`config.mk`:
```
export PLATFORM = asap7
export DESIGN_NAME = serial_subtractor
export DESIGN_NICKNAME = d
export VERILOG_FILES = /design/src/rtl/serial_subtractor_pkg.sv /design/src/rtl/fs_cell.sv /design/src/rtl/serial_subtractor.sv
export SDC_FILE = /design/constraint.sdc
export NUM_CORES = 1
export LEC_CHECK = 0
export ABC_AREA = 0
export CORE_UTILIZATION = 55
export CORNER = TC
export CTS_CLUSTER_DIAMETER = 40
export DETAILED_ROUTE_END_ITERATION = 10
export DONT_BUFFER_PORTS = 1
export PLACE_DENSITY = 0.73
export SLEW_MARGIN = 20
export SYNTH_ARGS = -nofsm -noshare
export SYNTH_HDL_FRONTEND = slang
export SYNTH_SLANG_ARGS = --single-unit
```
`constraint.sdc`:
```
# times in ps, capacitances in fF
create_clock -name clk -period 555 [get_ports clk]
set_clock_uncertainty 20 [all_clocks]
set_input_delay 55.5 -clock clk [delete_from_list [all_inputs] [get_ports clk]]
set_output_delay 55.5 -clock clk [all_outputs]
set_load 1 [all_outputs]
```
`src/rtl/serial_subtractor_pkg.sv`:
```
// Purpose: shared types and the one-bit full-subtractor function for serial_subtractor.
// Latency: n/a (declarations only).
// Backpressure: n/a.
package serial_subtractor_pkg;

    localparam int WIDTH_MAX = 64;

    typedef enum logic [1:0] {
        IDLE  = 2'd0,
        SHIFT = 2'd1,
        DONE  = 2'd2
    } state_t;

    typedef struct packed {
        logic d;   // difference bit
        logic bo;  // borrow out
    } fs_out_t;

    // One bit of x - y - bi.
    function automatic fs_out_t fs_bit(input logic x, input logic y, input logic bi);
        fs_out_t r;
        r.d  = x ^ y ^ bi;
        r.bo = (~x & y) | (~(x ^ y) & bi);
        return r;
    endfunction

endpackage

```
`src/rtl/fs_cell.sv`:
```
// Purpose: combinational one-bit full subtractor, d = x - y - bi with borrow bo.
// Latency: 0 cycles (pure combinational).
// Backpressure: none; the parent owns sequencing and the borrow register.
// Ports: x, y, bi (inputs); d, bo (outputs).
module fs_cell
    import serial_subtractor_pkg::*;
(
    input  logic x,
    input  logic y,
    input  logic bi,
    output logic d,
    output logic bo
);

    fs_out_t r;

    assign r  = fs_bit(x, y, bi);
    assign d  = r.d;
    assign bo = r.bo;

endmodule

```
`src/rtl/serial_subtractor.sv`:
```
// Purpose: bit-serial WIDTH-bit subtractor, diff = a - b - bin, LSB first, one bit per clock.
// Latency: start accepted at edge 0, bits at edges 1..WIDTH, done pulses in the cycle after edge WIDTH.
// Backpressure: start is ignored while busy; one operation per WIDTH+2 cycles with start held high.
// Ports: clk, rst_n (async active-low); start, a, b, bin in; busy, done, diff, borrow_out out.
// Optional: define SERIAL_SUBTRACTOR_OVF_EN to add the signed-overflow output ovf.
module serial_subtractor
    import serial_subtractor_pkg::*;
#(
    parameter int WIDTH = 8
) (
    input  logic             clk,
    input  logic             rst_n,
    input  logic             start,
    input  logic [WIDTH-1:0] a,
    input  logic [WIDTH-1:0] b,
    input  logic             bin,
    output logic             busy,
    output logic             done,
    output logic [WIDTH-1:0] diff,
    output logic             borrow_out
`ifdef SERIAL_SUBTRACTOR_OVF_EN
    ,
    output logic             ovf
`endif
);

    localparam int CNT_W = $clog2(WIDTH) + 1;

    state_t            state;
    state_t            state_nxt;
    logic [WIDTH-1:0]  a_sh;
    logic [WIDTH-1:0]  b_sh;
    logic [WIDTH-1:0]  res_sh;
    logic              br;
    logic [CNT_W-1:0]  cnt;
    logic              cell_d;
    logic              cell_bo;
    logic              last_bit;

    assign last_bit = (cnt == CNT_W'(WIDTH - 1));

    fs_cell u_cell (
        .x  (a_sh[0]),
        .y  (b_sh[0]),
        .bi (br),
        .d  (cell_d),
        .bo (cell_bo)
    );

    always_comb begin
        state_nxt = state;
        case (state)
            IDLE:    if (start)    state_nxt = SHIFT;
            SHIFT:   if (last_bit) state_nxt = DONE;
            DONE:                  state_nxt = IDLE;
            default:               state_nxt = IDLE;
        endcase
    end

    // busy/done are registered from the next state so they line up with state.
    always_ff @(posedge clk or negedge rst_n) begin
        if (!rst_n) begin
            state <= IDLE;
            busy  <= 1'b0;
            done  <= 1'b0;
        end else begin
            state <= state_nxt;
            busy  <= (state_nxt != IDLE);
            done  <= (state_nxt == DONE);
        end
    end

    always_ff @(posedge clk or negedge rst_n) begin
        if (!rst_n) begin
            a_sh       <= '0;
            b_sh       <= '0;
            res_sh     <= '0;
            br         <= 1'b0;
            cnt        <= '0;
            diff       <= '0;
            borrow_out <= 1'b0;
`ifdef SERIAL_SUBTRACTOR_OVF_EN
            ovf        <= 1'b0;
`endif
        end else begin
            case (state)
                IDLE: begin
                    if (start) begin
                        a_sh <= a;
                        b_sh <= b;
                        br   <= bin;
                        cnt  <= '0;
                    end
                end
                SHIFT: begin
                    a_sh   <= a_sh >> 1;
                    b_sh   <= b_sh >> 1;
                    res_sh <= {cell_d, res_sh[WIDTH-1:1]};
                    br     <= cell_bo;
                    cnt    <= cnt + CNT_W'(1);
                    // Results are published only on the edge entering DONE.
                    if (last_bit) begin
                        diff       <= {cell_d, res_sh[WIDTH-1:1]};
                        borrow_out <= cell_bo;
`ifdef SERIAL_SUBTRACTOR_OVF_EN
                        // On the final step a_sh[0]/b_sh[0] are the operand sign bits.
                        ovf        <= (a_sh[0] ^ b_sh[0]) & (a_sh[0] ^ cell_d);
`endif
                    end
                end
                default: ;
            endcase
        end
    end

endmodule
```
==> impl_metrics.json, run 1 <==
{
  "synth_cells": 187,
  "drt_pass1_iterations": 4,
  "fmax_mhz": 2750,
  "clock_latency_ps": 53,
  "cap_violations": 0,
  "first_global_vias": 1843,
  "required_ps": 572,
  "vdd_drop_max_mv": 1.96,
  "numPortBuffers": 0,
  "intPower_uw": 222,
  "crit_type": "reg2reg",
  "die_w_um": 9.23,
  "hpwl_um": 333,
  "arrival_ps": 380,
  "core_um2": 50.4,
  "num_vias": 1884,
  "cpPeakStageDelay_ps": 106,
  "tightestPinTransition_ps": 175,
  "gp_congestion": 0.509,
  "drive_above_1_share_pct": 19.3,
  "slew_viol_final": 0,
  "swShare_pct": 36.5,
  "nets": 263,
  "seq_area_frac_synth_pct": 52.7,
  "critPathSlowestCell": "DFFASRHQNx1",
  "remaining_drc_errors": 0,
  "crit_fanout": 18,
  "pin_count": 31,
  "path_cells": "INVx1 > OR4x1 > INVx5 > AO21x2",
  "finalNonFillerCells": 295,
  "power.leakage_uw": 0.0186,
  "final_core_util_pct": 65.8,
  "critPathTopFamily": "buffers and inverters",
  "dpl.cell_count": 269,
  "rsz0062_at_grt": "false",
  "synth-adder-area-share_pct": 0.709,
  "status": "finished clean",
  "path_clk_slew_ps": 37,
  "multi_input_area_um2": 11.0,
  "post_cts_resize_count": 0,
  "cts_tree": "done",
  "setup_viol": 0,
  "synth-xor-area-share_pct": 0,
  "grt_util_all_layers_pct": 7.42,
  "overflow": 0,
  "period_share_pct": 65.4,
  "finalPower_uw": 349,
  "setup_tns_ps": 0,
  "syn-cell-area_um2": 28.8,
  "clock-sinks": 40,
  "cts_max_path_buffers": 2,
  "die_h_um": 9.23,
  "dieArea_um2": 85.2,
  "routedWlPerCell_um": 1.65,
  "cts_buffers": 5,
  "drt_wl_total_um": 486,
  "crit_buf_inv": 2,
  "crit_path_start_kind": "flop",
  "yosys_warnings": 1,
  "min_period_ps": 363,
  "syn_to_final_growth_pct": 15.3,
  "hp-class": "in2async",
  "regArea_um2": 15.2,
  "final-hold-violation-count": 0,
  "synth.distinct_cells": 24,
  "via_per_inst": 6.39,
  "start_util_pct": 57.1,
  "p_clk_share_pct": 14.1,
  "synth-compound-area-share_pct": 29.2,
  "row_count": 26,
  "antenna_cells": 0,
  "p_sw_uw": 127,
  "synth_comb_area_leader": "compound AO/OA/AOI/OAI gates",
  "drtAntennaViolNets": 0,
  "ys_seq_elements": 40,
  "cp-end-kind": "flop",
  "grt_pass1_wl_um": 826,
  "synth_area_per_cell_um2": 0.154,
  "powerDensity_nw_per_um2": 10500,
  "fill_cells": 262,
  "slew_headroom_pct": 45.3,
  "p_comb_share_pct": 39.8,
  "cts-root-buf": "BUFx2",
  "synth-simple-area-share_pct": 8.26,
  "initialDrtViolationCount": 53,
  "grt_max_degree": 41,
  "htree_num_levels": 2,
  "p_seq_share_pct": 46.1
}
through the flow:
step                      hold WS [ps]  setup WS (ps)  instance area, µm²
after floorplan                   14.3            301                30.5
after global placement            15.5            202                31.1
after detailed placement          15.3            199                31.1
after CTS                         11.8            193                33.2
after global routing              10.2            175                33.2
final                             9.99            192                33.2
metal layers:
layer | wire length [µm] | up-vias | share of wire, % | global-route usage, %
M1 | - | 701 | - | -
M2 | 172 | 1058 | 35 | 15.5
M3 | 251 | 104 | 52 | 15.4
M4 | 44 | 21 | 9.1 | 2.66
M5 | 18 | 0 | 3.7 | 2.73
M6 | 0 | 0 | 0 | 0
M7 | 0 | - | 0 | 0
cell families after synthesis:
logic type      after synthesis
compound gates               73
other cells                   1
simple gates                 27
buf+inv                      45
fa+ha+maj                     1
flops                        40
layout make-up:
class	instances	area share, %
Sequential cell	40	45.7
Multi-Input combinational cell	101	33.1
Tie cell	40	5.27
Inverter	36	5.01
Tap cell	52	4.57
Timing Repair Buffer	18	3.95
Clock buffer	7	2.15
Clock inverter	1	0.220
cell usage after synthesis (all sizes together):
library cell,instances,share of area [%]
AND2,12,3.6
AND3,8,2.4
AO21,22,6.8
AO22,31,14
AOI21,15,6.1
BUF,9,3.2
DFFASRHQN,40,53
FA,1,0.71
INV,36,5.8
NAND2,1,0.30
NOR2,2,0.61
OA21,1,0.35
OA211,1,0.41
OAI21,1,0.41
OAI22,2,1.0
OR2,1,0.30
OR3,2,0.61
OR4,1,0.35
TIEHI,1,0.15
final timing paths:
kind / endpoint / slack, ps / start / cells after the start
setup / recovery: cnt[3] / 192 / done / 4
hold / removal: diff[0] / 10 / rst_n / 1
setup reg to reg: cnt[3] / 192 / done / 4
hold reg to reg: a_sh[6] / 40 / a_sh[6] / 1
max in group asynchronous: a_sh[2] / 466 / rst_n / 1
min in group clk: b_sh[0] / 14 / b[0] / 3
cells in the final DEF (no fill, tap or decap), types with 3 or more instances in the layout:
master,n
BUFx2,23
AO21x1,19
AND2x2,12
AND3x1,8
AO22x1,31
DFFASRHQNx1,40
TIEHIx1,40
AOI21x1,15
AO21x2,3
INVx1,33
sequential cells by signal, summed over array words and instances, names as in the netlist:
| register | flops |
|---|---|
| br | 1 |
| done | 1 |
| borrow_out | 1 |
| a_sh | 8 |
| b_sh | 8 |
| busy | 1 |
| res_sh | 7 |
| diff | 8 |
| cnt | 4 |
| state | 1 |
power by group through the flow:
stage	logic [µW]	clock network [µW]	registers [µW]
2_1_floorplan	132	0	157
3_3_place_gp	132	0	164
3_5_place_dp	135	0	164
4_1_cts	139	49.8	161
5_1_grt	147	51.8	164
6_report	139	49.3	161
repair_timing:
action / in CTS / in global routing
hold buffers: 18 / 0
setup buffers: 0 / 0
endpoints found under the hold margin: 57 / 0
Note: power is estimated with default switching activity, not from simulation.
==> run 2: changes to the inputs <==
- ABC_AREA: 0 -> 1
- clock period: 555 -> 356 ps (I/O delays scaled with it)
==> run 2 against run 1 <==
Net effect:
- maximum frequency increased by 15%
- critical path type unchanged
- die area rose by 4.7%
- cell count grew 20%
==> impl_metrics.json, run 2 <==
{
  "synth_top_area_share_pct": 49.7,
  "clock_latency_ps": 53,
  "path_clk_slew_ps": 36,
  "grt_util_all_layers_pct": 7.47,
  "first_global_vias": 2023,
  "cap_violations": 0,
  "arrival_ps": 349,
  "core_um2": 53.9,
  "overflow": 0,
  "hpwl_um": 319,
  "vdd_drop_max_mv": 4.79,
  "die_h_um": 9.45,
  "seq_area_frac_synth_pct": 49.7,
  "grt_max_degree": 41,
  "final-hold-violation-count": 0,
  "initialDrtViolationCount": 24,
  "nets": 319,
  "ys.flop_type": "DFFASRHQNx1",
  "cp-end-kind": "flop",
  "htree_num_levels": 2,
  "die_w_um": 9.45,
  "yosys_warnings": 1,
  "slew_headroom_pct": 45.8,
  "crit_type": "reg2reg",
  "start_util_pct": 56.6,
  "setup_tns_ps": 0,
  "synth_cells": 204,
  "syn-cell-area_um2": 30.5,
  "min_period_ps": 316,
  "drtAntennaViolNets": 0,
  "crit_path_start_kind": "flop",
  "dpl_cell_area_um2": 33.3,
  "numPortBuffers": 0,
  "crit_fanout": 39,
  "mostFrequentLayoutCell": "BUFx2",
  "fill_cells": 291,
  "gp_congestion": 0.493,
  "rsz0062_at_grt": "false",
  "dieArea_um2": 89.3,
  "grt_pass1_wl_um": 853,
  "stdcell_area_um2": 37.9,
  "tightestPinTransition_ps": 173,
  "yosys-top-cells-count": "DFFASRHQNx1, INVx1, NAND2x1, NOR2x1, AOI21x1",
  "cts_buffers": 5,
  "slew_viol_final": 0,
  "drt_pass1_iterations": 4,
  "synth_area_per_cell_um2": 0.150,
  "place_ws_ps": 80.8,
  "cts_max_path_buffers": 2,
  "drt_wl_total_um": 501,
  "ys_seq_elements": 40,
  "num_vias": 2019,
  "clock-sinks": 40,
  "ys_async_sr_fraction_pct": 100,
  "drive_above_1_share_pct": 30.4,
  "yosysTopAreaCell": "DFFASRHQNx1",
  "netlist_top_cells_area": "DFFASRHQNx1, NAND2x1, NOR2x1, AOI21x1, NAND3x1",
  "synth.distinct_cells": 23,
  "required_ps": 389,
  "synth.most_common_cell": "DFFASRHQNx1",
  "via_per_inst": 5.72,
  "cts_tree": "done",
  "powerDensity_nw_per_um2": 18600,
  "fmax_mhz": 3160,
  "syn_to_final_growth_pct": 24.1,
  "hp-class": "in2async",
  "period_share_pct": 88.8,
  "setup_ws_ps": 39.8,
  "cts-root-buf": "BUFx2",
  "reg_top3": "a_sh x8, b_sh x8, diff x8",
  "routedWlPerCell_um": 1.42,
  "pin_count": 31,
  "remaining_drc_errors": 0,
  "row_count": 27,
  "antenna_cells": 0,
  "status": "finished clean",
  "layout_common_cells": "BUFx2, DFFASRHQNx1, TIEHIx1",
  "holdWs_ps": 5.39,
  "power.leakage_uw": 0.0240,
  "post_cts_resize_count": 0,
  "setup_viol": 0
}
==> run 2: critical path, cell delays in order, from the launching register on <==
cell and delay (ps):
DFFASRHQNx1 83, NAND2x1 27, BUFx3 75, NOR2x1 33, AOI21x1 18, BUFx2 27
NAND2x2 8, BUFx2 18
==> run 2: final cells by class <==
cell class                      instances  area [µm²]  share of cell area [%]
Sequential cell                        40        15.2                    40.0
Multi-Input combinational cell        124        13.2                    34.8
Timing Repair Buffer                   56        4.11                    10.9
Tie cell                               40        1.75                    4.62
Tap cell                               54        1.57                    4.16
Inverter                               31        1.40                    3.70
Clock buffer                            8       0.685                    1.81
==> run 2: logic make-up after synthesis <==
family	after synthesis	synth area share (%)
fa+ha+maj	1	0.669
xor+xnor	1	0.526
buf+inv	39	6.93
flops	40	49.7
simple gates	81	27.1
other cells	1	0.143
compound gates	41	15.0
==> run 2: worst paths after layout <==
kind / slack, ps / end / depth (start not counted) / start
max in group asynchronous: 275 / diff[2] / 2 / rst_n
min in group clk: 8 / a_sh[4] / 5 / a[4]
min: 5 / b_sh[4] / 2 / rst_n
max: 40 / a_sh[1] / 7 / done
min reg2reg: 42 / cnt[3] / 1 / cnt[3]
max reg2reg: 40 / a_sh[1] / 7 / done
==> run 2: power breakdown <==
part / total, µW / internal [µW] / switching [µW]
Clock: 71.5 / 29.2 / 42.3
Sequential: 240 / 204 / 35.9
Combinational: 392 / 165 / 227
==> run 2: timing repair <==
| item | in CTS | in global routing |
|---|---|---|
| hold endpoints to repair | 59 | 0 |
| setup buffers | 0 | 0 |
| hold buffers | 54 | 0 |
==> run 2: per-layer routing <==
layer | GRT usage [%] | wire (µm) | vias to the layer above
M7 | 0 | 0 | -
M6 | 0 | 0 | 0
M5 | 2.13 | 15 | 0
M4 | 2.82 | 40 | 22
M3 | 16.0 | 258 | 88
M2 | 15.4 | 187 | 1137
M1 | - | - | 772
==> run 2: metrics by stage <==
step	utilization, %	power [µW]	cells
floorplan	-	545	243
detailed placement	61.7	565	291
CTS	70.2	702	353
global placement	61.7	561	291
global route	70.2	732	353
finish	70.2	703	353
==> run 3: changes to the inputs <==
- ABC_AREA: 1 -> default
==> run 3 against run 2 <==
Net effect:
- first-iteration DRC count grew 8.3%
- clock power grew 25%
- utilization shrank 1.1 points
- register-to-register slack gained 14 ps
- flip-flop and latch count is the same
- design area shrank 8.0%
- cell count shrank 11%
- critical endpoint is now diff[7]
==> impl_metrics.json, run 3 (synthesis gave the netlist of run 1 again) <==
{
  "die_w_um": 9.23,
  "clock_latency_ps": 54,
  "drt_wl_total_um": 524,
  "p_comb_share_pct": 41.6,
  "drt_pass1_iterations": 4,
  "reg_top3": "a_sh x8, b_sh x8, diff x8",
  "cap_violations": 0,
  "drtAntennaViolNets": 0,
  "die_h_um": 9.23,
  "rr_startpoint": "state[0]",
  "status": "finished clean",
  "cts_buffers": 5,
  "crit_type": "reg2reg",
  "dieArea_um2": 85.2,
  "antenna_cells": 0,
  "numPortBuffers": 0,
  "core_um2": 50.4,
  "powerDensity_nw_per_um2": 16500,
  "hpwl_um": 350,
  "rsz0062_at_grt": "false",
  "grt_util_all_layers_pct": 8.04,
  "start_util_pct": 57.1,
  "p_seq_share_pct": 42.8,
  "swShare_pct": 35.5,
  "final-hold-violation-count": 0,
  "first_global_vias": 1896,
  "num_vias": 1999,
  "fmax_mhz": 3310,
  "crit_start": "state[0]",
  "post-cts-setup-buffer-count": 0,
  "p_sw_uw": 203,
  "place_ws_ps": 67.1,
  "vdd_drop_max_mv": 3.40,
  "nets": 283,
  "arrival_ps": 321,
  "final_core_util_pct": 69.1,
  "tightestPinTransition_ps": 182,
  "dpl_cell_area_um2": 31.3,
  "via_per_inst": 6.35,
  "crit_path_start_kind": "flop",
  "path_clk_slew_ps": 36,
  "row_count": 26,
  "setup_tns_ps": 0,
  "power.leakage_uw": 0.0206,
  "setup_ws_ps": 53.8,
  "cts_max_path_buffers": 2,
  "layout_common_cells": "BUFx2, DFFASRHQNx1, TIEHIx1",
  "routedWlPerCell_um": 1.66,
  "drive_above_1_share_pct": 25.5,
  "required_ps": 375,
  "hp-class": "in2async",
  "stdcell_area_um2": 34.8,
  "mostFrequentLayoutCell": "BUFx2",
  "grt_pass1_wl_um": 889,
  "initialDrtViolationCount": 26,
  "intPower_uw": 370,
  "min_period_ps": 302,
  "remaining_drc_errors": 0,
  "slew_headroom_pct": 43.0,
  "slew_viol_final": 0,
  "cp-end-kind": "flop",
  "clock-sinks": 40,
  "period_share_pct": 84.9,
  "p_clk_share_pct": 15.6,
  "cts_tree": "done",
  "grt_max_degree": 41,
  "syn_to_final_growth_pct": 21.0,
  "setup_viol": 0,
  "gp_congestion": 0.514,
  "crit_fanout": 16,
  "pin_count": 31,
  "htree_num_levels": 2,
  "cts-root-buf": "BUFx2",
  "overflow": 0
}
## run 3: cell types whose count changed in the layout (fill, tap and decap cells not counted), sizes merged, moves of 10 or more
| cell | change |
|---|---|
| NOR2 | -23 |
| BUF | -18 |
| NAND2 | -31 |
| OAI21 | -10 |
| OR2 | -11 |
| AO22 | +28 |
| AND2 | +11 |
| AO21 | +14 |
## run 3: power by group through the flow
| stage | Clock (µW) | Sequential (µW) | Combinational, µW |
|---|---|---|---|
| 2_1_floorplan | 0 | 244 | 205 |
| 5_1_grt | 93.2 | 249 | 252 |
| 6_report | 89.3 | 245 | 238 |
| 3_5_place_dp | 0 | 251 | 218 |
| 4_1_cts | 90.0 | 246 | 238 |
| 3_3_place_gp | 0 | 250 | 215 |
## run 3: per-stage QoR
step	total power [µW]	hold WS, ps	cells
5_1_grt	594	8.44	315
2_1_floorplan	450	-5.56	226
3_5_place_dp	469	-4.67	271
3_3_place_gp	465	-4.50	271
4_1_cts	574	7.94	315
6_report	573	3.84	315
## run 3: path summary, 6_finish.rpt
check | to | slack, ps | cells past startpoint
max | diff[7] | 54 | 4
min reg2reg | diff[3] | 36 | 1
max reg2reg | diff[7] | 54 | 4
max in group asynchronous | br | 269 | 2
min in group clk | b_sh[2] | 11 | 4
min | b_sh[0] | 4 | 2
## run 3: per-layer routing
metal  vias up  global-route usage (%)  routed length, µm
M1         741                       -                  -
M2        1097                    17.1                177
M3         138                    16.9                276
M4          23                    2.90                 56
M5           0                    2.29                 14
M6           0                       0                  0
M7           -                       0                  0
## run 3: timing repair
item	CTS	global route
gates resized for setup	0	0
hold buffers	36	0
setup endpoints to repair	0	0
endpoints found under the hold margin	57	0
## run 3: layout make-up
type                    instances  area [µm²]
inverters                      36        1.66
well taps                      52        1.52
repair buffers                 38        2.80
multi-input cells             101        11.0
flip-flops and latches         40        15.2
clock buffers                   8       0.948
fillers                       262        15.6
tie cells                      40        1.75
## run 3: critical path, stage by stage (launching register included)
cell and delay [ps]:
DFFASRHQNx1 86, BUFx3 43, OR4x1 72, INVx5 33, AO21x2 28
